File: src/rtl/fb_pkg.sv
// Shared types for the framebuffer scanout reader and its output FIFO.
package fb_pkg;

    localparam int unsigned FB_ADDR_W = 11;
    localparam int unsigned FB_DATA_W = 8;

    typedef logic [FB_ADDR_W-1:0] fb_addr_t;
    typedef logic [FB_DATA_W-1:0] fb_data_t;

    typedef enum logic [1:0] {
        IDLE,
        ISSUE,
        DRAIN
    } scan_state_t;

    typedef struct packed {
        fb_data_t data;
        logic     eol;
        logic     eof;
    } fb_entry_t;

endpackage

File: src/rtl/fb_rd_fifo.sv
// Synchronous FIFO of scanout entries; the head entry sits in a register so the
// stream outputs come straight from flops, and a write into an empty FIFO lands there.
module fb_rd_fifo
    import fb_pkg::*;
#(
    parameter int unsigned  DEPTH = 4,
    localparam int unsigned CntW  = $clog2(DEPTH + 1)
) (
    input  logic            clk,
    input  logic            reset,
    input  logic            flush,
    input  logic            wr_en,
    input  fb_entry_t       wr_data,
    input  logic            rd_en,
    output fb_entry_t       rd_data,
    output logic [CntW-1:0] count,
    output logic            empty,
    output logic            full
);

    localparam int unsigned PtrW = (DEPTH > 1) ? $clog2(DEPTH) : 1;

    fb_entry_t       mem_q [DEPTH];
    logic [PtrW-1:0] rd_ptr_q, rd_ptr_d;
    logic [PtrW-1:0] wr_ptr_q, wr_ptr_d;
    logic [CntW-1:0] count_q, count_d;
    fb_entry_t       head_q, head_d;
    logic            empty_q;

    always_comb begin
        rd_ptr_d = rd_ptr_q + PtrW'(rd_en);
        wr_ptr_d = wr_ptr_q + PtrW'(wr_en);
        count_d  = count_q + CntW'(wr_en) - CntW'(rd_en);
        head_d   = head_q;
        // When the read leaves nothing stored, the incoming write becomes the new head.
        if (count_d != '0) begin
            head_d = (count_q == CntW'(rd_en)) ? wr_data : mem_q[rd_ptr_d];
        end
        if (flush) begin
            rd_ptr_d = '0;
            wr_ptr_d = '0;
            count_d  = '0;
        end
    end

    always_ff @(posedge clk) begin
        if (reset) begin
            rd_ptr_q <= '0;
            wr_ptr_q <= '0;
            count_q  <= '0;
            head_q   <= '0;
            empty_q  <= 1'b1;
        end else begin
            rd_ptr_q <= rd_ptr_d;
            wr_ptr_q <= wr_ptr_d;
            count_q  <= count_d;
            head_q   <= head_d;
            empty_q  <= (count_d == '0);
        end
    end

    always_ff @(posedge clk) begin
        if (wr_en && !flush) begin
            mem_q[wr_ptr_q] <= wr_data;
        end
    end

    assign rd_data = head_q;
    assign count   = count_q;
    assign empty   = empty_q;
    assign full    = (count_q == CntW'(DEPTH));

endmodule

File: src/rtl/fb_scanout_reader.sv
// Framebuffer scanout reader: walks one frame through BSRAM port B and streams the
// bytes out through a credit-limited FIFO so downstream stalls never drop data.
module fb_scanout_reader
    import fb_pkg::*;
#(
    parameter int unsigned COLS       = 64,
    parameter int unsigned ROWS       = 32,
    parameter int unsigned ADDR_W     = FB_ADDR_W,
    parameter int unsigned DATA_W     = FB_DATA_W,
    parameter int unsigned RD_LAT     = 1,
    parameter int unsigned FIFO_DEPTH = 4
) (
    input  logic              clk,
    input  logic              reset,
    input  logic              start,
    input  logic              abort,
    input  logic [ADDR_W-1:0] fb_base,
    output logic              busy,
    output logic              frame_done,
    output logic [ADDR_W-1:0] mem_adb,
    output logic              mem_ceb,
    output logic              mem_oceb,
    output logic              mem_wreb,
    output logic              mem_resetb,
    input  logic [DATA_W-1:0] mem_doutb,
    output logic [DATA_W-1:0] pix_data,
    output logic              pix_valid,
    input  logic              pix_ready,
    output logic              pix_eol,
    output logic              pix_eof
);

    localparam int unsigned NBytes = COLS * ROWS;
    localparam int unsigned IdxW   = $clog2(NBytes + 1);
    localparam int unsigned ColW   = (COLS > 1) ? $clog2(COLS) : 1;
    localparam int unsigned CntW   = $clog2(FIFO_DEPTH + 1);

    scan_state_t       state_q, state_d;
    logic [IdxW-1:0]   idx_q, idx_d;
    logic [ColW-1:0]   col_q, col_d;
    logic [ADDR_W-1:0] adb_q, adb_d;
    logic              ceb_q, ceb_d;
    logic [RD_LAT-1:0] vld_q, vld_d;
    logic [RD_LAT-1:0] eol_q, eol_d;
    logic [RD_LAT-1:0] eof_q, eof_d;
    logic              busy_q, busy_d;
    logic              done_q, done_d;

    logic              issue_eol, issue_eof;
    logic              fifo_wr, fifo_rd, fifo_empty, fifo_full;
    fb_entry_t         fifo_wdata, fifo_rdata;
    logic [CntW-1:0]   fifo_count, fifo_count_nxt;

    always_comb begin
        issue_eol = (col_q == ColW'(COLS - 1));
        issue_eof = (idx_q == IdxW'(NBytes - 1));

        fifo_wr         = vld_q[RD_LAT-1] & ~abort;
        fifo_rd         = ~fifo_empty & pix_ready;
        fifo_wdata.data = mem_doutb;
        fifo_wdata.eol  = eol_q[RD_LAT-1];
        fifo_wdata.eof  = eof_q[RD_LAT-1];
        fifo_count_nxt  = fifo_count + CntW'(fifo_wr) - CntW'(fifo_rd);

        // Read-latency pipeline: head takes this cycle's issue, tail feeds the FIFO.
        vld_d = RD_LAT'({vld_q, ceb_q});
        eol_d = RD_LAT'({eol_q, issue_eol});
        eof_d = RD_LAT'({eof_q, issue_eof});

        state_d = state_q;
        idx_d   = idx_q + IdxW'(ceb_q);
        adb_d   = adb_q + ADDR_W'(ceb_q);
        col_d   = col_q;
        done_d  = 1'b0;
        if (ceb_q) begin
            col_d = (col_q == ColW'(COLS - 1)) ? '0 : col_q + 1'b1;
        end

        unique case (state_q)
            IDLE: begin
                if (start) begin
                    state_d = ISSUE;
                    idx_d   = '0;
                    col_d   = '0;
                    adb_d   = fb_base;
                end
            end
            ISSUE: begin
                if (idx_d == IdxW'(NBytes)) begin
                    state_d = DRAIN;
                end
            end
            DRAIN: begin
                if (vld_q == '0 && fifo_count_nxt == '0) begin
                    state_d = IDLE;
                    done_d  = 1'b1;
                end
            end
            default: state_d = IDLE;
        endcase

        if (abort) begin
            state_d = IDLE;
            vld_d   = '0;
            done_d  = 1'b0;
        end

        busy_d = (state_d != IDLE);
        // Credit is evaluated on next-cycle occupancy, so an issue is only made when
        // its byte is guaranteed a FIFO slot.
        ceb_d  = (state_d == ISSUE)
              && (int'(fifo_count_nxt) + $countones(vld_d) < int'(FIFO_DEPTH));
    end

    always_ff @(posedge clk) begin
        if (reset) begin
            state_q <= IDLE;
            idx_q   <= '0;
            col_q   <= '0;
            adb_q   <= '0;
            ceb_q   <= 1'b0;
            vld_q   <= '0;
            eol_q   <= '0;
            eof_q   <= '0;
            busy_q  <= 1'b0;
            done_q  <= 1'b0;
        end else begin
            state_q <= state_d;
            idx_q   <= idx_d;
            col_q   <= col_d;
            adb_q   <= adb_d;
            ceb_q   <= ceb_d;
            vld_q   <= vld_d;
            eol_q   <= eol_d;
            eof_q   <= eof_d;
            busy_q  <= busy_d;
            done_q  <= done_d;
        end
    end

    fb_rd_fifo #(
        .DEPTH (FIFO_DEPTH)
    ) u_fifo (
        .clk     (clk),
        .reset   (reset),
        .flush   (abort),
        .wr_en   (fifo_wr),
        .wr_data (fifo_wdata),
        .rd_en   (fifo_rd),
        .rd_data (fifo_rdata),
        .count   (fifo_count),
        .empty   (fifo_empty),
        .full    (fifo_full)
    );

    always_ff @(posedge clk) begin
        if (!reset && fifo_wr) begin
            assert (!fifo_full);
        end
    end

    assign busy       = busy_q;
    assign frame_done = done_q;
    assign mem_adb    = adb_q;
    assign mem_ceb    = ceb_q;
    assign mem_oceb   = (RD_LAT == 2);
    assign mem_wreb   = 1'b0;
    assign mem_resetb = reset;
    assign pix_data   = fifo_rdata.data;
    assign pix_eol    = fifo_rdata.eol;
    assign pix_eof    = fifo_rdata.eof;
    assign pix_valid  = ~fifo_empty;

endmodule
File: config.mk
export PLATFORM = ihp-sg13g2
export DESIGN_NAME = fb_scanout_reader
export DESIGN_NICKNAME = d
export VERILOG_FILES = /design/src/rtl/fb_pkg.sv /design/src/rtl/fb_rd_fifo.sv /design/src/rtl/fb_scanout_reader.sv
export SDC_FILE = /design/constraint.sdc
export NUM_CORES = 1
export LEC_CHECK = 0
export ABC_AREA = 1
export BUFFER_PORTS_ARGS = -buffer_cell sg13g2_buf_2
export CAP_MARGIN = 5
export CORE_UTILIZATION = 54
export CTS_BUF_LIST = sg13g2_buf_4
export CTS_CLUSTER_SIZE = 8
export DETAILED_ROUTE_END_ITERATION = 7
export GPL_TIMING_DRIVEN = 0
export MAX_ROUTING_LAYER = Metal4
export PLACE_DENSITY = 0.78
export SETUP_SLACK_MARGIN = 0.15
export SYNTH_ARGS = -nofsm -noshare
export SYNTH_HDL_FRONTEND = slang
export SYNTH_SLANG_ARGS = --single-unit
File: constraint.sdc
create_clock -name clk -period 1.2 [get_ports clk]
set_input_delay 0.06 -clock clk [delete_from_list [all_inputs] [get_ports clk]]
set_output_delay 0.06 -clock clk [all_outputs]
set_load 0.01 [all_outputs]
File: ihp-sg13g2_excerpts/config.mk
# Excerpt of ihp-sg13g2/config.mk
# A value set with ?= is a default, which the design's own settings replace.
export DONT_USE_CELLS += \
sg13g2_lgcp_1 \
sg13g2_sighold \
sg13g2_slgcp_1 \
sg13g2_dfrbp_2
export CORE_MARGIN ?= 17.5
export PLACE_DENSITY ?= 0.65
export MIN_ROUTING_LAYER    ?= Metal2
export MAX_ROUTING_LAYER    ?= Metal5
File: ihp-sg13g2_excerpts/tech.lef
# Excerpt of ihp-sg13g2/lef/sg13g2_tech.lef
LAYER Metal1
  TYPE ROUTING ;
  DIRECTION HORIZONTAL ;
  PITCH 0.42 ;
  WIDTH 0.16 ;
END Metal1
LAYER Metal2
  TYPE ROUTING ;
  DIRECTION VERTICAL ;
  PITCH 0.48 ;
  WIDTH 0.20 ;
END Metal2
LAYER Metal3
  TYPE ROUTING ;
  DIRECTION HORIZONTAL ;
  PITCH 0.42 ;
  WIDTH 0.20 ;
END Metal3
LAYER Metal4
  TYPE ROUTING ;
  DIRECTION VERTICAL ;
  PITCH 0.48 ;
  WIDTH 0.20 ;
END Metal4
LAYER Metal5
  TYPE ROUTING ;
  DIRECTION HORIZONTAL ;
  PITCH 0.42 ;
  WIDTH 0.20 ;
END Metal5
# Excerpt of ihp-sg13g2/lef/sg13g2_stdcell.lef
SITE CoreSite
  CLASS CORE ;
  SIZE 0.48 BY 3.78 ;
END CoreSite
File: ihp-sg13g2_excerpts/setRC.tcl
# Excerpt of ihp-sg13g2/setRC.tcl
# Resistance in kohm and capacitance in pF, per um of wire. Final timing uses extracted values instead.
set_layer_rc -layer Metal2 -resistance 2.53519E-03 -capacitance 1.69121E-04
set_layer_rc -layer Metal3 -resistance 1.54329E-03 -capacitance 1.82832E-04
set_layer_rc -layer Metal4 -resistance 6.31424E-04 -capacitance 1.66454E-04
set_layer_rc -layer Metal5 -resistance 6.84051E-04 -capacitance 8.57431E-05
set_wire_rc -signal -resistance 2.07259E-03 -capacitance 1.73072E-04
set_wire_rc -clock -resistance 2.48603E-03 -capacitance 1.44812E-04
File: ihp-sg13g2_excerpts/cells.lib
/* Excerpt of the cell library that the flow read, with its values unchanged. Cells: for some kinds
   of gate, the type with the most instances after synthesis of the first run. It also covers part
   of the worst setup path after synthesis of the first run. Some of that path's arcs have their
   delay table, in full. Of an arc's conditions, only those that set its delay on the path are kept.
   Everything else is left out. */
/* ihp-sg13g2/lib/sg13g2_stdcell_typ_1p20V_25C.lib */
library (sg13g2_stdcell_typ_1p20V_25C) {
  delay_model : table_lookup;
  capacitive_load_unit (1,pf);
  leakage_power_unit : "1pW";
  time_unit : "1ns";
  voltage_unit : "1V";
  input_threshold_pct_fall : 50;
  input_threshold_pct_rise : 50;
  nom_temperature : 25;
  nom_voltage : 1.2;
  output_threshold_pct_fall : 50;
  output_threshold_pct_rise : 50;
  slew_lower_threshold_pct_fall : 20;
  slew_lower_threshold_pct_rise : 20;
  slew_upper_threshold_pct_fall : 80;
  slew_upper_threshold_pct_rise : 80;
  operating_conditions (sg13g2_stdcell_typ_1p20V_25C) {
    process : 1;
    temperature : 25;
    voltage : 1.2;
  }
  lu_table_template (TIMING_DELAY_7x7ds1) {
    variable_1 : input_net_transition;
    variable_2 : total_output_net_capacitance;
  }
  cell (sg13g2_a21oi_1) {
    area : 9.072;
    cell_leakage_power : 114.477;
    pin (Y) {
      direction : "output";
      function : "!((A1*A2)+B1)";
    }
    pin (A1) {
      direction : "input";
      capacitance : 0.00301392;
      rise_capacitance : 0.00298592;
      fall_capacitance : 0.00304192;
    }
    pin (A2) {
      direction : "input";
      capacitance : 0.00304949;
      rise_capacitance : 0.00309582;
      fall_capacitance : 0.00300316;
    }
    pin (B1) {
      direction : "input";
      capacitance : 0.00287829;
      rise_capacitance : 0.0029488;
      fall_capacitance : 0.00280779;
    }
  }
  cell (sg13g2_dfrbpq_1) {
    area : 48.9888;
    cell_leakage_power : 510.516;
    pin (Q) {
      direction : "output";
      function : "IQ";
    }
    pin (CLK) {
      direction : "input";
      capacitance : 0.00276968;
      rise_capacitance : 0.00296935;
      fall_capacitance : 0.00253673;
    }
    pin (D) {
      direction : "input";
      capacitance : 0.00141962;
      rise_capacitance : 0.00140953;
      fall_capacitance : 0.00142972;
    }
    pin (RESET_B) {
      direction : "input";
      capacitance : 0.00508666;
      rise_capacitance : 0.00509659;
      fall_capacitance : 0.00507838;
    }
    ff (IQ,IQN) {
      clear : "RESET_B'";
      clocked_on : "CLK";
      next_state : "D";
    }
  }
  cell (sg13g2_inv_1) {
    area : 5.4432;
    cell_leakage_power : 63.0032;
    pin (Y) {
      direction : "output";
      function : "!(A)";
    }
    pin (A) {
      direction : "input";
      capacitance : 0.00286745;
      rise_capacitance : 0.0029192;
      fall_capacitance : 0.00281571;
    }
  }
  cell (sg13g2_nand2_1) {
    area : 7.2576;
    cell_leakage_power : 81.2456;
    pin (Y) {
      direction : "output";
      function : "!(A*B)";
    }
    pin (A) {
      direction : "input";
      capacitance : 0.00288593;
      rise_capacitance : 0.00292764;
      fall_capacitance : 0.00284422;
    }
    pin (B) {
      direction : "input";
      capacitance : 0.00297812;
      rise_capacitance : 0.00309603;
      fall_capacitance : 0.0028602;
    }
  }
  cell (sg13g2_nand3_1) {
    area : 9.072;
    pin (Y) {
      direction : "output";
      function : "!(A*B*C)";
      timing () {
        related_pin : "A";
        timing_sense : negative_unate;
        timing_type : combinational;
        cell_fall (TIMING_DELAY_7x7ds1) {
          index_1 ("0.0186, 0.0966, 0.174, 0.3294, 0.6408, 1.263, 2.5074");
          index_2 ("0.001, 0.0234, 0.039, 0.0648, 0.108, 0.18, 0.3");
          values ( \
            "0.0439296, 0.180243, 0.273306, 0.426913, 0.684112, 1.11264, 1.82685", \
            "0.0694206, 0.217081, 0.310674, 0.464647, 0.722055, 1.15111, 1.86538", \
            "0.0856332, 0.252329, 0.347774, 0.502035, 0.759518, 1.18809, 1.90242", \
            "0.108146, 0.311207, 0.416124, 0.575859, 0.834069, 1.2623, 1.97746", \
            "0.140848, 0.401689, 0.527262, 0.708536, 0.98259, 1.41476, 2.12781", \
            "0.187646, 0.531913, 0.692326, 0.915855, 1.23504, 1.70455, 2.43509", \
            "0.254861, 0.712685, 0.926169, 1.21319, 1.61689, 2.17871, 2.99382" \
          );
        }
      }
    }
    pin (A) {
      direction : "input";
      capacitance : 0.00287977;
      rise_capacitance : 0.00291574;
      fall_capacitance : 0.0028438;
    }
    pin (B) {
      direction : "input";
      capacitance : 0.00300949;
      rise_capacitance : 0.00311491;
      fall_capacitance : 0.00290407;
    }
    pin (C) {
      direction : "input";
      capacitance : 0.00297917;
      rise_capacitance : 0.00310025;
      fall_capacitance : 0.00285809;
    }
  }
  cell (sg13g2_nor2_2) {
    area : 10.8864;
    pin (Y) {
      direction : "output";
      function : "!(A+B)";
      timing () {
        related_pin : "B";
        timing_sense : negative_unate;
        timing_type : combinational;
        cell_rise (TIMING_DELAY_7x7ds1) {
          index_1 ("0.0186, 0.0966, 0.174, 0.3294, 0.6408, 1.263, 2.5074");
          index_2 ("0.001, 0.0234, 0.039, 0.0648, 0.108, 0.18, 0.3");
          values ( \
            "0.0310609, 0.0993172, 0.144975, 0.219761, 0.344584, 0.552478, 0.899323", \
            "0.0515849, 0.133242, 0.179925, 0.255235, 0.380412, 0.588677, 0.935714", \
            "0.062146, 0.161613, 0.212425, 0.289809, 0.415365, 0.623506, 0.970105", \
            "0.0767924, 0.204997, 0.266687, 0.354271, 0.486423, 0.696637, 1.04305", \
            "0.0960221, 0.26652, 0.346924, 0.456857, 0.612191, 0.839146, 1.19266", \
            "0.121341, 0.34647, 0.454533, 0.599503, 0.797765, 1.07213, 1.46405", \
            "0.153764, 0.45101, 0.594452, 0.790402, 1.05603, 1.41106, 1.90204" \
          );
        }
      }
    }
    pin (A) {
      direction : "input";
      capacitance : 0.00580332;
      rise_capacitance : 0.0057576;
      fall_capacitance : 0.00584904;
    }
    pin (B) {
      direction : "input";
      capacitance : 0.00560432;
      rise_capacitance : 0.00575112;
      fall_capacitance : 0.00545751;
    }
  }
  cell (sg13g2_o21ai_1) {
    area : 9.072;
    cell_leakage_power : 126.64;
    pin (Y) {
      direction : "output";
      function : "!((A1+A2)*B1)";
    }
    pin (A1) {
      direction : "input";
      capacitance : 0.00337155;
      rise_capacitance : 0.00346418;
      fall_capacitance : 0.00327892;
    }
    pin (A2) {
      direction : "input";
      capacitance : 0.0033406;
      rise_capacitance : 0.00352754;
      fall_capacitance : 0.00315366;
    }
    pin (B1) {
      direction : "input";
      capacitance : 0.00320963;
      rise_capacitance : 0.00329962;
      fall_capacitance : 0.00311964;
    }
  }
  cell (sg13g2_xnor2_1) {
    area : 14.5152;
    pin (Y) {
      direction : "output";
      function : "!(A^B)";
      timing () {
        related_pin : "B";
        timing_sense : positive_unate;
        timing_type : combinational;
        when : "A";
        cell_fall (TIMING_DELAY_7x7ds1) {
          index_1 ("0.0186, 0.0966, 0.174, 0.3294, 0.6408, 1.263, 2.5074");
          index_2 ("0.001, 0.0234, 0.039, 0.0648, 0.108, 0.18, 0.3");
          values ( \
            "0.0719399, 0.16319, 0.226812, 0.332832, 0.510714, 0.807499, 1.30246", \
            "0.103958, 0.197621, 0.261463, 0.36738, 0.544958, 0.841922, 1.3369", \
            "0.124748, 0.219568, 0.283388, 0.389361, 0.566959, 0.863857, 1.35867", \
            "0.154555, 0.252014, 0.315671, 0.421833, 0.598694, 0.895938, 1.39053", \
            "0.19492, 0.296388, 0.360298, 0.466335, 0.643191, 0.939194, 1.43381", \
            "0.244924, 0.354675, 0.419307, 0.524735, 0.701758, 0.997893, 1.49123", \
            "0.304219, 0.432399, 0.497355, 0.60497, 0.782212, 1.07803, 1.5721" \
          );
        }
      }
    }
    pin (A) {
      direction : "input";
      capacitance : 0.00562179;
      rise_capacitance : 0.00565498;
      fall_capacitance : 0.0055886;
    }
    pin (B) {
      direction : "input";
      capacitance : 0.00508831;
      rise_capacitance : 0.00510961;
      fall_capacitance : 0.00506701;
    }
  }
}
; ---- The excerpt's cells in the synthesized netlist of the first run
[synth_cell_usage]
columns = lib_cell, count, area_um2
row1 = dfrbpq_1, 95, 4653.9
row2 = o21ai_1, 75, 680.4
row3 = nand2_1, 73, 529.8
row4 = a21oi_1, 51, 462.7
row5 = inv_1, 48, 261.3
row6 = nand3_1, 26, 235.9
row7 = xnor2_1, 17, 246.8
row8 = nor2_2, 4, 43.5
row9 = types not in the excerpt (21), 138, 1257.3
row10 = all cells, 527, 8371.6

; ---- Worst setup path after synthesis of the first run, arc by arc
; OpenSTA, ideal clock, no wires.
[synth_launch]
path_type = reg2reg
launch_clk_at_ns = 0.0000
[synth_path_arcs]
columns = lib_cell, arc, edge_in_out, in_slew_ns, fanout, output_load_pF, arc_delay_ns
row1 = dfrbpq_1, CLK to Q, rise to rise, 0.0000, 2, 0.0187, 0.1988
row2 = buf_8, A to X, rise to rise, 0.0851, 6, 0.0286, 0.0991
row3 = nand2_2, A to Y, rise to fall, 0.0306, 2, 0.0105, 0.0526
row4 = nor2_2, B to Y, fall to rise, 0.0505, 2, 0.0108, 0.0717
row5 = nand2_2, A to Y, rise to fall, 0.0670, 2, 0.0106, 0.0644
row6 = nor2b_2, A to Y, fall to rise, 0.0515, 2, 0.0108, 0.0699
row7 = nand2_2, A to Y, rise to fall, 0.0674, 2, 0.0105, 0.0644
row8 = nor2_2, B to Y, fall to rise, 0.0515, 2, 0.0108, 0.0720
row9 = nand2_2, A to Y, rise to fall, 0.0671, 2, 0.0105, 0.0644
row10 = nor2_2, B to Y, fall to rise, 0.0514, 3, 0.0110, 0.0727
row11 = nand3_1, A to Y, rise to fall, 0.0680, 2, 0.0080, 0.1047
row12 = xnor2_1, B to Y, fall to fall, 0.0959, 1, 0.0059, 0.1240
row13 = a21oi_2, A1 to Y, fall to rise, 0.0562, 1, 0.0014, 0.0558
[synth_path_end]
arrival_time_ns = 1.1146
t_required_ns = 1.0775
slack_ns = -0.0370

==> flow_summary.toml, run 1 <==
[finish]
syn2layout_area_growth_pct = 39.9
mostFrequentLayoutCells = "tiehi, buf_1, dfrbpq_1"
layout-drive-gt1-share_pct = 23.3
nNetsFinal = 844
num_antenna_cells = 0
fin_area_sq_mm = 0.0117
final_util_pct = 78.2
layout_commonest_cell = "tiehi"

[route]
drc = 0
viasPerCell = 5.64
ant_nets = 0
first_iter_violations = 300
wire_per_inst_um = 24.2
wirelength_um = 20100
routed-via-count = 4692
first_pass_iters = 5

[pwr]
finalPower_uw = 6320
power.density_mw_per_mm2 = 540
p_comb_share_pct = 9.4
leakagePower_uw = 0.295
clkPwrFrac_pct = 20.3
vdd_ir_drop_max_v = 0.00810
p_int_uw = 5240
power_switching_uw = 1080
seqPwrFrac_pct = 70.3
swShare_pct = 17.1

[logic_synthesis]
ys_seq_elements = 95
synthCells = 527
yosysWarnings = 1
syn_area_sq_mm = 0.00837
yosys.cell_types.count = 29
synth-seq-area-share_pct = 55.6
syn_area_per_cell_sq_um = 15.9

[placed_design]
dpl-instance-area_sq_mm = 0.00972
gp_congestion = 0.626
hpwl_um = 12900
io_buffers = 49

[worst_hold_path]
whs_path_depth = 3
whs_endpoint = "mem_adb[10]$_SDFF_PP0_"
min_path_type = "in -> reg"
worstHoldStart = "fb_base[10]"

[grt]
grt_pass1_vias = 4397
grt_usage_pct = 14.3
grt_max_degree = 17
grt_pass1_wl_um = 30000
grt-ovfl-total = 0
antenna_found_initial = 0

[clocking]
numCtsBuffers = 17
clock_path_buffers = 2
htreeDepth = 4
root_buffer = "buf_4"
cts_tree = "built"
clkTransAtPathRegs_ps = 50
clock-sinks = 95
clock_latency_ps = 300

[worst_setup_path]
crit_chain = "buf_8 > buf_16 > buf_16 > buf_1 > nand4_1 > nand2_1 > nand3_1 > nor2_1 > nand3_1 > nor2_1 > nor2b_1 > inv_1"
crit_path_max_incr_delay_ps = 200
cp.required_ps = 1380
worst_r2r_path_depth = 12
setup.worst_path.start = "mem_ceb$_SDFF_PP0_"
path_class = "reg -> reg"
worst-r2r-setup-slack_ps = -320
worst-endpoint-arrival_ps = 1690
r2r-start = "mem_ceb$_SDFF_PP0_"
slowest_stage = "dfrbpq_2"
crit_path_end_kind = "register"
worstPathMaxFanout = 5
rr_endpoint = "state_q[1]$_SDFF_PP0_"
startpoint_type = "register"

[timing]
fin_ws_ps = -315
post-route-period-util_pct = 126
drv_slew = 0
fin_skew_ps = 9.26
setup_tns_ps = -4100
min_period_ps = 1520
slew_headroom_pct = 91.0
setup_viol = 22
worst_pin_slew_ps = 226
drv_fanout = 1
finalHoldViolations = 0
grt_setup_unrepaired = "true"
hold_ws_ps = 28.8
fmax_mhz = 660

[floorplanning]
tap_cells = 0
dieArea_sq_mm = 0.0254
core_sq_mm = 0.0150
ios = 52
std_cell_rows = 32
chipHeight_um = 160
start_util_pct = 55.9
dieWidth_um = 160

[outcome]
outcome = "complete, but fails checks"
violations = "fanout limit, setup timing"

[flow_run]
drv_cap = 0
==> state kept, by name, indices dropped and copies added (netlist names) <==
| signal | cells |
|---|---|
| busy | 1 |
| col_q | 6 |
| eof_q | 1 |
| eol_q | 1 |
| frame_done | 1 |
| idx_q | 12 |
| mem_adb | 11 |
| mem_ceb | 1 |
| state_q | 2 |
| u_fifo.count | 3 |
| u_fifo.empty | 1 |
| u_fifo.mem_q | 40 |
| u_fifo.rd_data | 10 |
| u_fifo.rd_ptr_q | 2 |
| u_fifo.wr_ptr_q | 2 |
| vld_q | 1 |
==> synth_stat cells <==
cell type	count	area [sq um]
nand2_1	73	530
a21oi_2	2	29.0
a21oi_1	51	463
inv_2	2	14.5
a22oi_1	1	10.8
nor4_1	1	10.9
nand3_1	26	236
nor3_1	12	109
nand2b_2	1	14.5
xnor2_1	17	247
buf_8	2	47.2
nand2b_1	23	209
buf_4	1	14.5
nand4_1	3	32.7
o21ai_1	75	680
tielo	1	7.26
inv_1	48	261
and2_1	1	9.07
buf_1	20	145
inv_8	1	18.1
nor2_1	38	276
nand2_2	7	76.2
nor2_2	4	43.5
dfrbpq_1	95	4650
xor2_1	6	87.1
buf_2	5	45.4
tiehi	1	7.26
nor2b_1	9	81.6
nor2b_2	1	12.7
==> worst max path at each step <==
stage | endpoint | slack (ps) | depth (start not counted)
3_5_place_dp | u_fifo.rd_data[2]$_SDFFE_PP0P_ | -470 | 11
6_report | state_q[1]$_SDFF_PP0_ | -320 | 12
2_1_floorplan | mem_adb[10]$_SDFF_PP0_ | -20 | 12
4_1_cts | busy$_SDFF_PP0_ | -170 | 12
3_3_place_gp | u_fifo.rd_data[0]$_SDFFE_PP0P_ | -120 | 9
5_1_grt | busy$_SDFF_PP0_ | -450 | 10
==> power by group through the flow <==
stage               sequential, uW  clock [uW]  combinational [uW]
finish                        4450        1280                 595
detailed placement            4500           0                 436
floorplan                     4500           0                 259
global route                  4450        1440                 648
CTS                           4440        1300                 555
global placement              4500           0                 407
==> final cells by class <==
class | instances | area [sq um]
clock buffers | 17 | 247
multi-input cells | 351 | 3350
plain buffers | 28 | 367
fillers | 593 | 3260
flip-flops and latches | 95 | 4670
inverters | 51 | 316
tie cells | 97 | 704
repair buffers | 179 | 1990
clock inverters | 14 | 76.2
==> stage by stage <==
step                      instances  setup WS [ps]
after floorplan                 622          -17.5
after global routing            832           -452
after global placement          671           -123
after detailed placement        696           -474
final                           832           -315
after CTS                       814           -168
==> per-layer routing <==
metal / share of wire [%] / wire [um] / up-vias / global-route usage (%)
Metal4: 9.3 / 1870 / 0 / 0.867
Metal5: 0 / 0 / - / -
Metal2: 53 / 10600 / 2100 / 27.9
Metal1: - / - / 2293 / -
Metal3: 38 / 7640 / 299 / 14.1
==> critical path: cells and delay by family, from the launching register on <==
family	cells	cell delay [ps]
AND/OR/NAND/NOR	7	860
buffers and inverters	5	330
flip-flops	1	200
==> logic make-up (layout without fill, tap and decap cells) <==
kind of cell / Yosys count / count (layout) / share of synthesized area, %
AND/OR/NAND/NOR: 199 / 199 / 19.6
AO/OA/AOI/OAI: 129 / 129 / 14.1
flip-flops: 95 / 95 / 55.6
buffers and inverters: 79 / 289 / 6.52
XOR/XNOR: 23 / 23 / 3.99
other: 2 / 97 / 0.173
==> repair_timing <==
item / in CTS / in global routing
setup buffers: 68 / 18
gates resized for setup: 92 / 51
hold endpoints to repair: 29 / 0
endpoints found under the setup margin: 69 / 73
pin swaps: 38 / 33
hold buffers: 19 / 0
No activity file was read; power rests on OpenSTA's default activity.
==> run 2, diff against run 1 <==
- ABC_AREA: 1 -> default
- PLACE_DENSITY: 0.78 -> 0.77
==> flow_summary.toml, run 2 <==
[finish]
num-fill-cells = 619
layout-drive-gt1-share_pct = 24.1
layout_commonest_cell = "tiehi"
largest_reg_flops = 40
nNetsFinal = 754
mostFrequentLayoutCells = "tiehi, dfrbpq_1, buf_2"
fin_cells = 743
largest-register = "u_fifo.mem_q"
num_antenna_cells = 0
syn2layout_area_growth_pct = 37.0

[worst_setup_path]
startpoint_type = "register"
crit_path_max_incr_delay_ps = 240
worstPathMaxFanout = 8
worst_r2r_path_depth = 7
cp.required_ps = 1370
worst-endpoint-arrival_ps = 1490
rr_endpoint = "u_fifo.rd_data[8]$_SDFFE_PP0P_"
r2r-start = "u_fifo.rd_ptr_q[1]$_SDFF_PP0_"
crit_top_cell = "buf_2"
crit_chain = "buf_2 > buf_2 > buf_4 > nand3b_1 > nand3_1 > a221oi_1 > o21ai_1"
path_class = "reg -> reg"
crit_buf_inv = 3
crit_family = "buffers and inverters"
worst-r2r-setup-slack_ps = -120
crit_path_end_kind = "register"
slowest_stage = "a221oi_1"

[floorplanning]
std_cell_rows = 34
tap_cells = 0
start_util_pct = 55.0
core_sq_mm = 0.0167
dieArea_sq_mm = 0.0273
dieWidth_um = 165
chipHeight_um = 165
ios = 52

[outcome]
violations = "fanout limit, setup timing"
outcome = "complete, but fails checks"

[placed_design]
post-place-cells = 632
pre_cts_slack_ps = -647
hpwl_um = 12700
io_buffers = 48
gp_congestion = 0.553

[pwr]
clkPwrFrac_pct = 21.0
p_comb_share_pct = 8.6
leakagePower_uw = 0.370
power_switching_uw = 1070
vdd_ir_drop_max_v = 0.00574
p_int_uw = 5260
swShare_pct = 17.0
power.density_mw_per_mm2 = 504
seqPwrFrac_pct = 70.4

[logic_synthesis]
synth_ff_type = "dfrbpq_1"
synth_top_area_share_pct = 50.8
synthCells = 463
ys_seq_elements = 95
yosys.cell_types.count = 34
syn_area_per_cell_sq_um = 19.8
synth_area_leader_cell = "dfrbpq_1"
synth-seq-area-share_pct = 50.8
yosysMostFrequentCell = "dfrbpq_1"
synth.area.top_cells = "dfrbpq_1, mux2_1, mux4_1"
yosysWarnings = 1
syn_area_sq_mm = 0.00916
synth_common_cells = "dfrbpq_1, mux2_1, nor2_1, nand2_1, nand3_1"

[clocking]
htreeDepth = 4
cts_tree = "built"
root_buffer = "buf_4"
clock-sinks = 95
clock_latency_ps = 300
numCtsBuffers = 17
clkTransAtPathRegs_ps = 50
clock_path_buffers = 2

[timing]
slew_headroom_pct = 91.1
setup_viol = 17
worst_pin_slew_ps = 224
post-route-period-util_pct = 110
min_period_ps = 1320
fmax_mhz = 760
fin_ws_ps = -115
drv_fanout = 1
drv_slew = 0
finalHoldViolations = 0
grt_setup_unrepaired = "true"
fin_skew_ps = 8.77

[grt]
grt_max_degree = 17
grt_pass1_wl_um = 29500
antenna_found_initial = 0
grt_pass1_vias = 4321
grt-ovfl-total = 0
grt_usage_pct = 13.5

[worst_hold_path]
worstHoldStart = "abort"
whs_endpoint = "u_fifo.empty$_SDFF_PP1_"
whs_path_depth = 3
min_path_type = "in -> reg"

[route]
first_iter_violations = 309
routed-via-count = 4485
wire_per_inst_um = 28.7
ant_nets = 0
wirelength_um = 21300
drc = 0
viasPerCell = 6.04
first_pass_iters = 4

[flow_run]
drv_cap = 0
==> run 2: worst max-delay path by stage <==
| stage | from | cells past startpoint | slack [ps] | end |
|---|---|---|---|---|
| after detailed placement | u_fifo.empty$_SDFF_PP1_ | 10 | -650 | u_fifo.rd_data[0]$_SDFFE_PP0P_ |
| final | u_fifo.rd_ptr_q[1]$_SDFF_PP0_ | 7 | -120 | u_fifo.rd_data[8]$_SDFFE_PP0P_ |
| after CTS | vld_q$_SDFF_PP0_ | 9 | -0.3 | u_fifo.rd_data[0]$_SDFFE_PP0P_ |
| after floorplan | vld_q$_SDFF_PP0_ | 7 | 150 | u_fifo.rd_data[8]$_SDFFE_PP0P_ |
| after global placement | vld_q$_SDFF_PP0_ | 7 | -80 | u_fifo.rd_data[9]$_SDFFE_PP0P_ |
| after global routing | vld_q$_SDFF_PP0_ | 9 | -150 | u_fifo.rd_data[9]$_SDFFE_PP0P_ |
==> run 2: layout make-up <==
class | instances | area, sq um | share of cell area (%)
repair buffers | 153 | 2060 | 16.4
inverters | 11 | 59.9 | 0.477
clock buffers | 17 | 247 | 1.97
tie cells | 97 | 704 | 5.61
multi-input cells | 317 | 4160 | 33.2
clock inverters | 15 | 81.6 | 0.650
plain buffers | 38 | 566 | 4.51
flip-flops and latches | 95 | 4670 | 37.2
==> run 2: what timing repair did <==
item                                    CTS  global route
hold endpoints to repair                 52             0
resized for setup                        98            45
setup buffers                            33            25
gates cloned                              0             0
hold buffers                             21             0
endpoints found under the setup margin   82            79
pin swaps                                22            19
==> run 2: logic make-up (layout without fill, tap and decap cells) <==
| family | count (synthesis) | in the layout | synth area share (%) |
|---|---|---|---|
| and+or+nand+nor | 181 | 181 | 17.5 |
| DFF | 95 | 95 | 50.8 |
| muxes | 70 | 70 | 17.6 |
| buffers and inverters | 49 | 234 | 5.03 |
| xor gates and xnor gates | 38 | 38 | 6.02 |
| AOI/OAI and AO/OA | 28 | 28 | 2.97 |
| other | 2 | 97 | 0.158 |
==> run 2: power by group through the flow <==
stage	Combinational [uW]	Clock [uW]	Sequential, uW
finish	542	1330	4460
global route	582	1490	4460
floorplan	254	0	4510
global placement	360	0	4510
CTS	476	1340	4450
detailed placement	381	0	4520
==> run 2: stage by stage <==
stage	setup TNS (ps)	utilization [%]	instance area [sq um]	power (uW)	hold slack, ps
6_report	-668	75.4	12600	6330	38.5
5_1_grt	-1580	75.4	12600	6530	10.9
4_1_cts	-0.328	72.8	12100	6260	0.576
3_5_place_dp	-18340	63.0	10500	4900	209
3_3_place_gp	-798	61.8	10300	4870	247
2_1_floorplan	0	-	9860	4760	175
==> run 2: routing by layer <==
layer | GRT usage (%) | wire length [um]
Metal5 | - | 0
Metal3 | 13.5 | 8130
Metal4 | 0.826 | 1860
Metal2 | 26.0 | 11300
==> run 2: worst min-delay path, cell delays in order <==
cell	delay, ps
buf_2	90
nor2_1	90
nand2_2	40
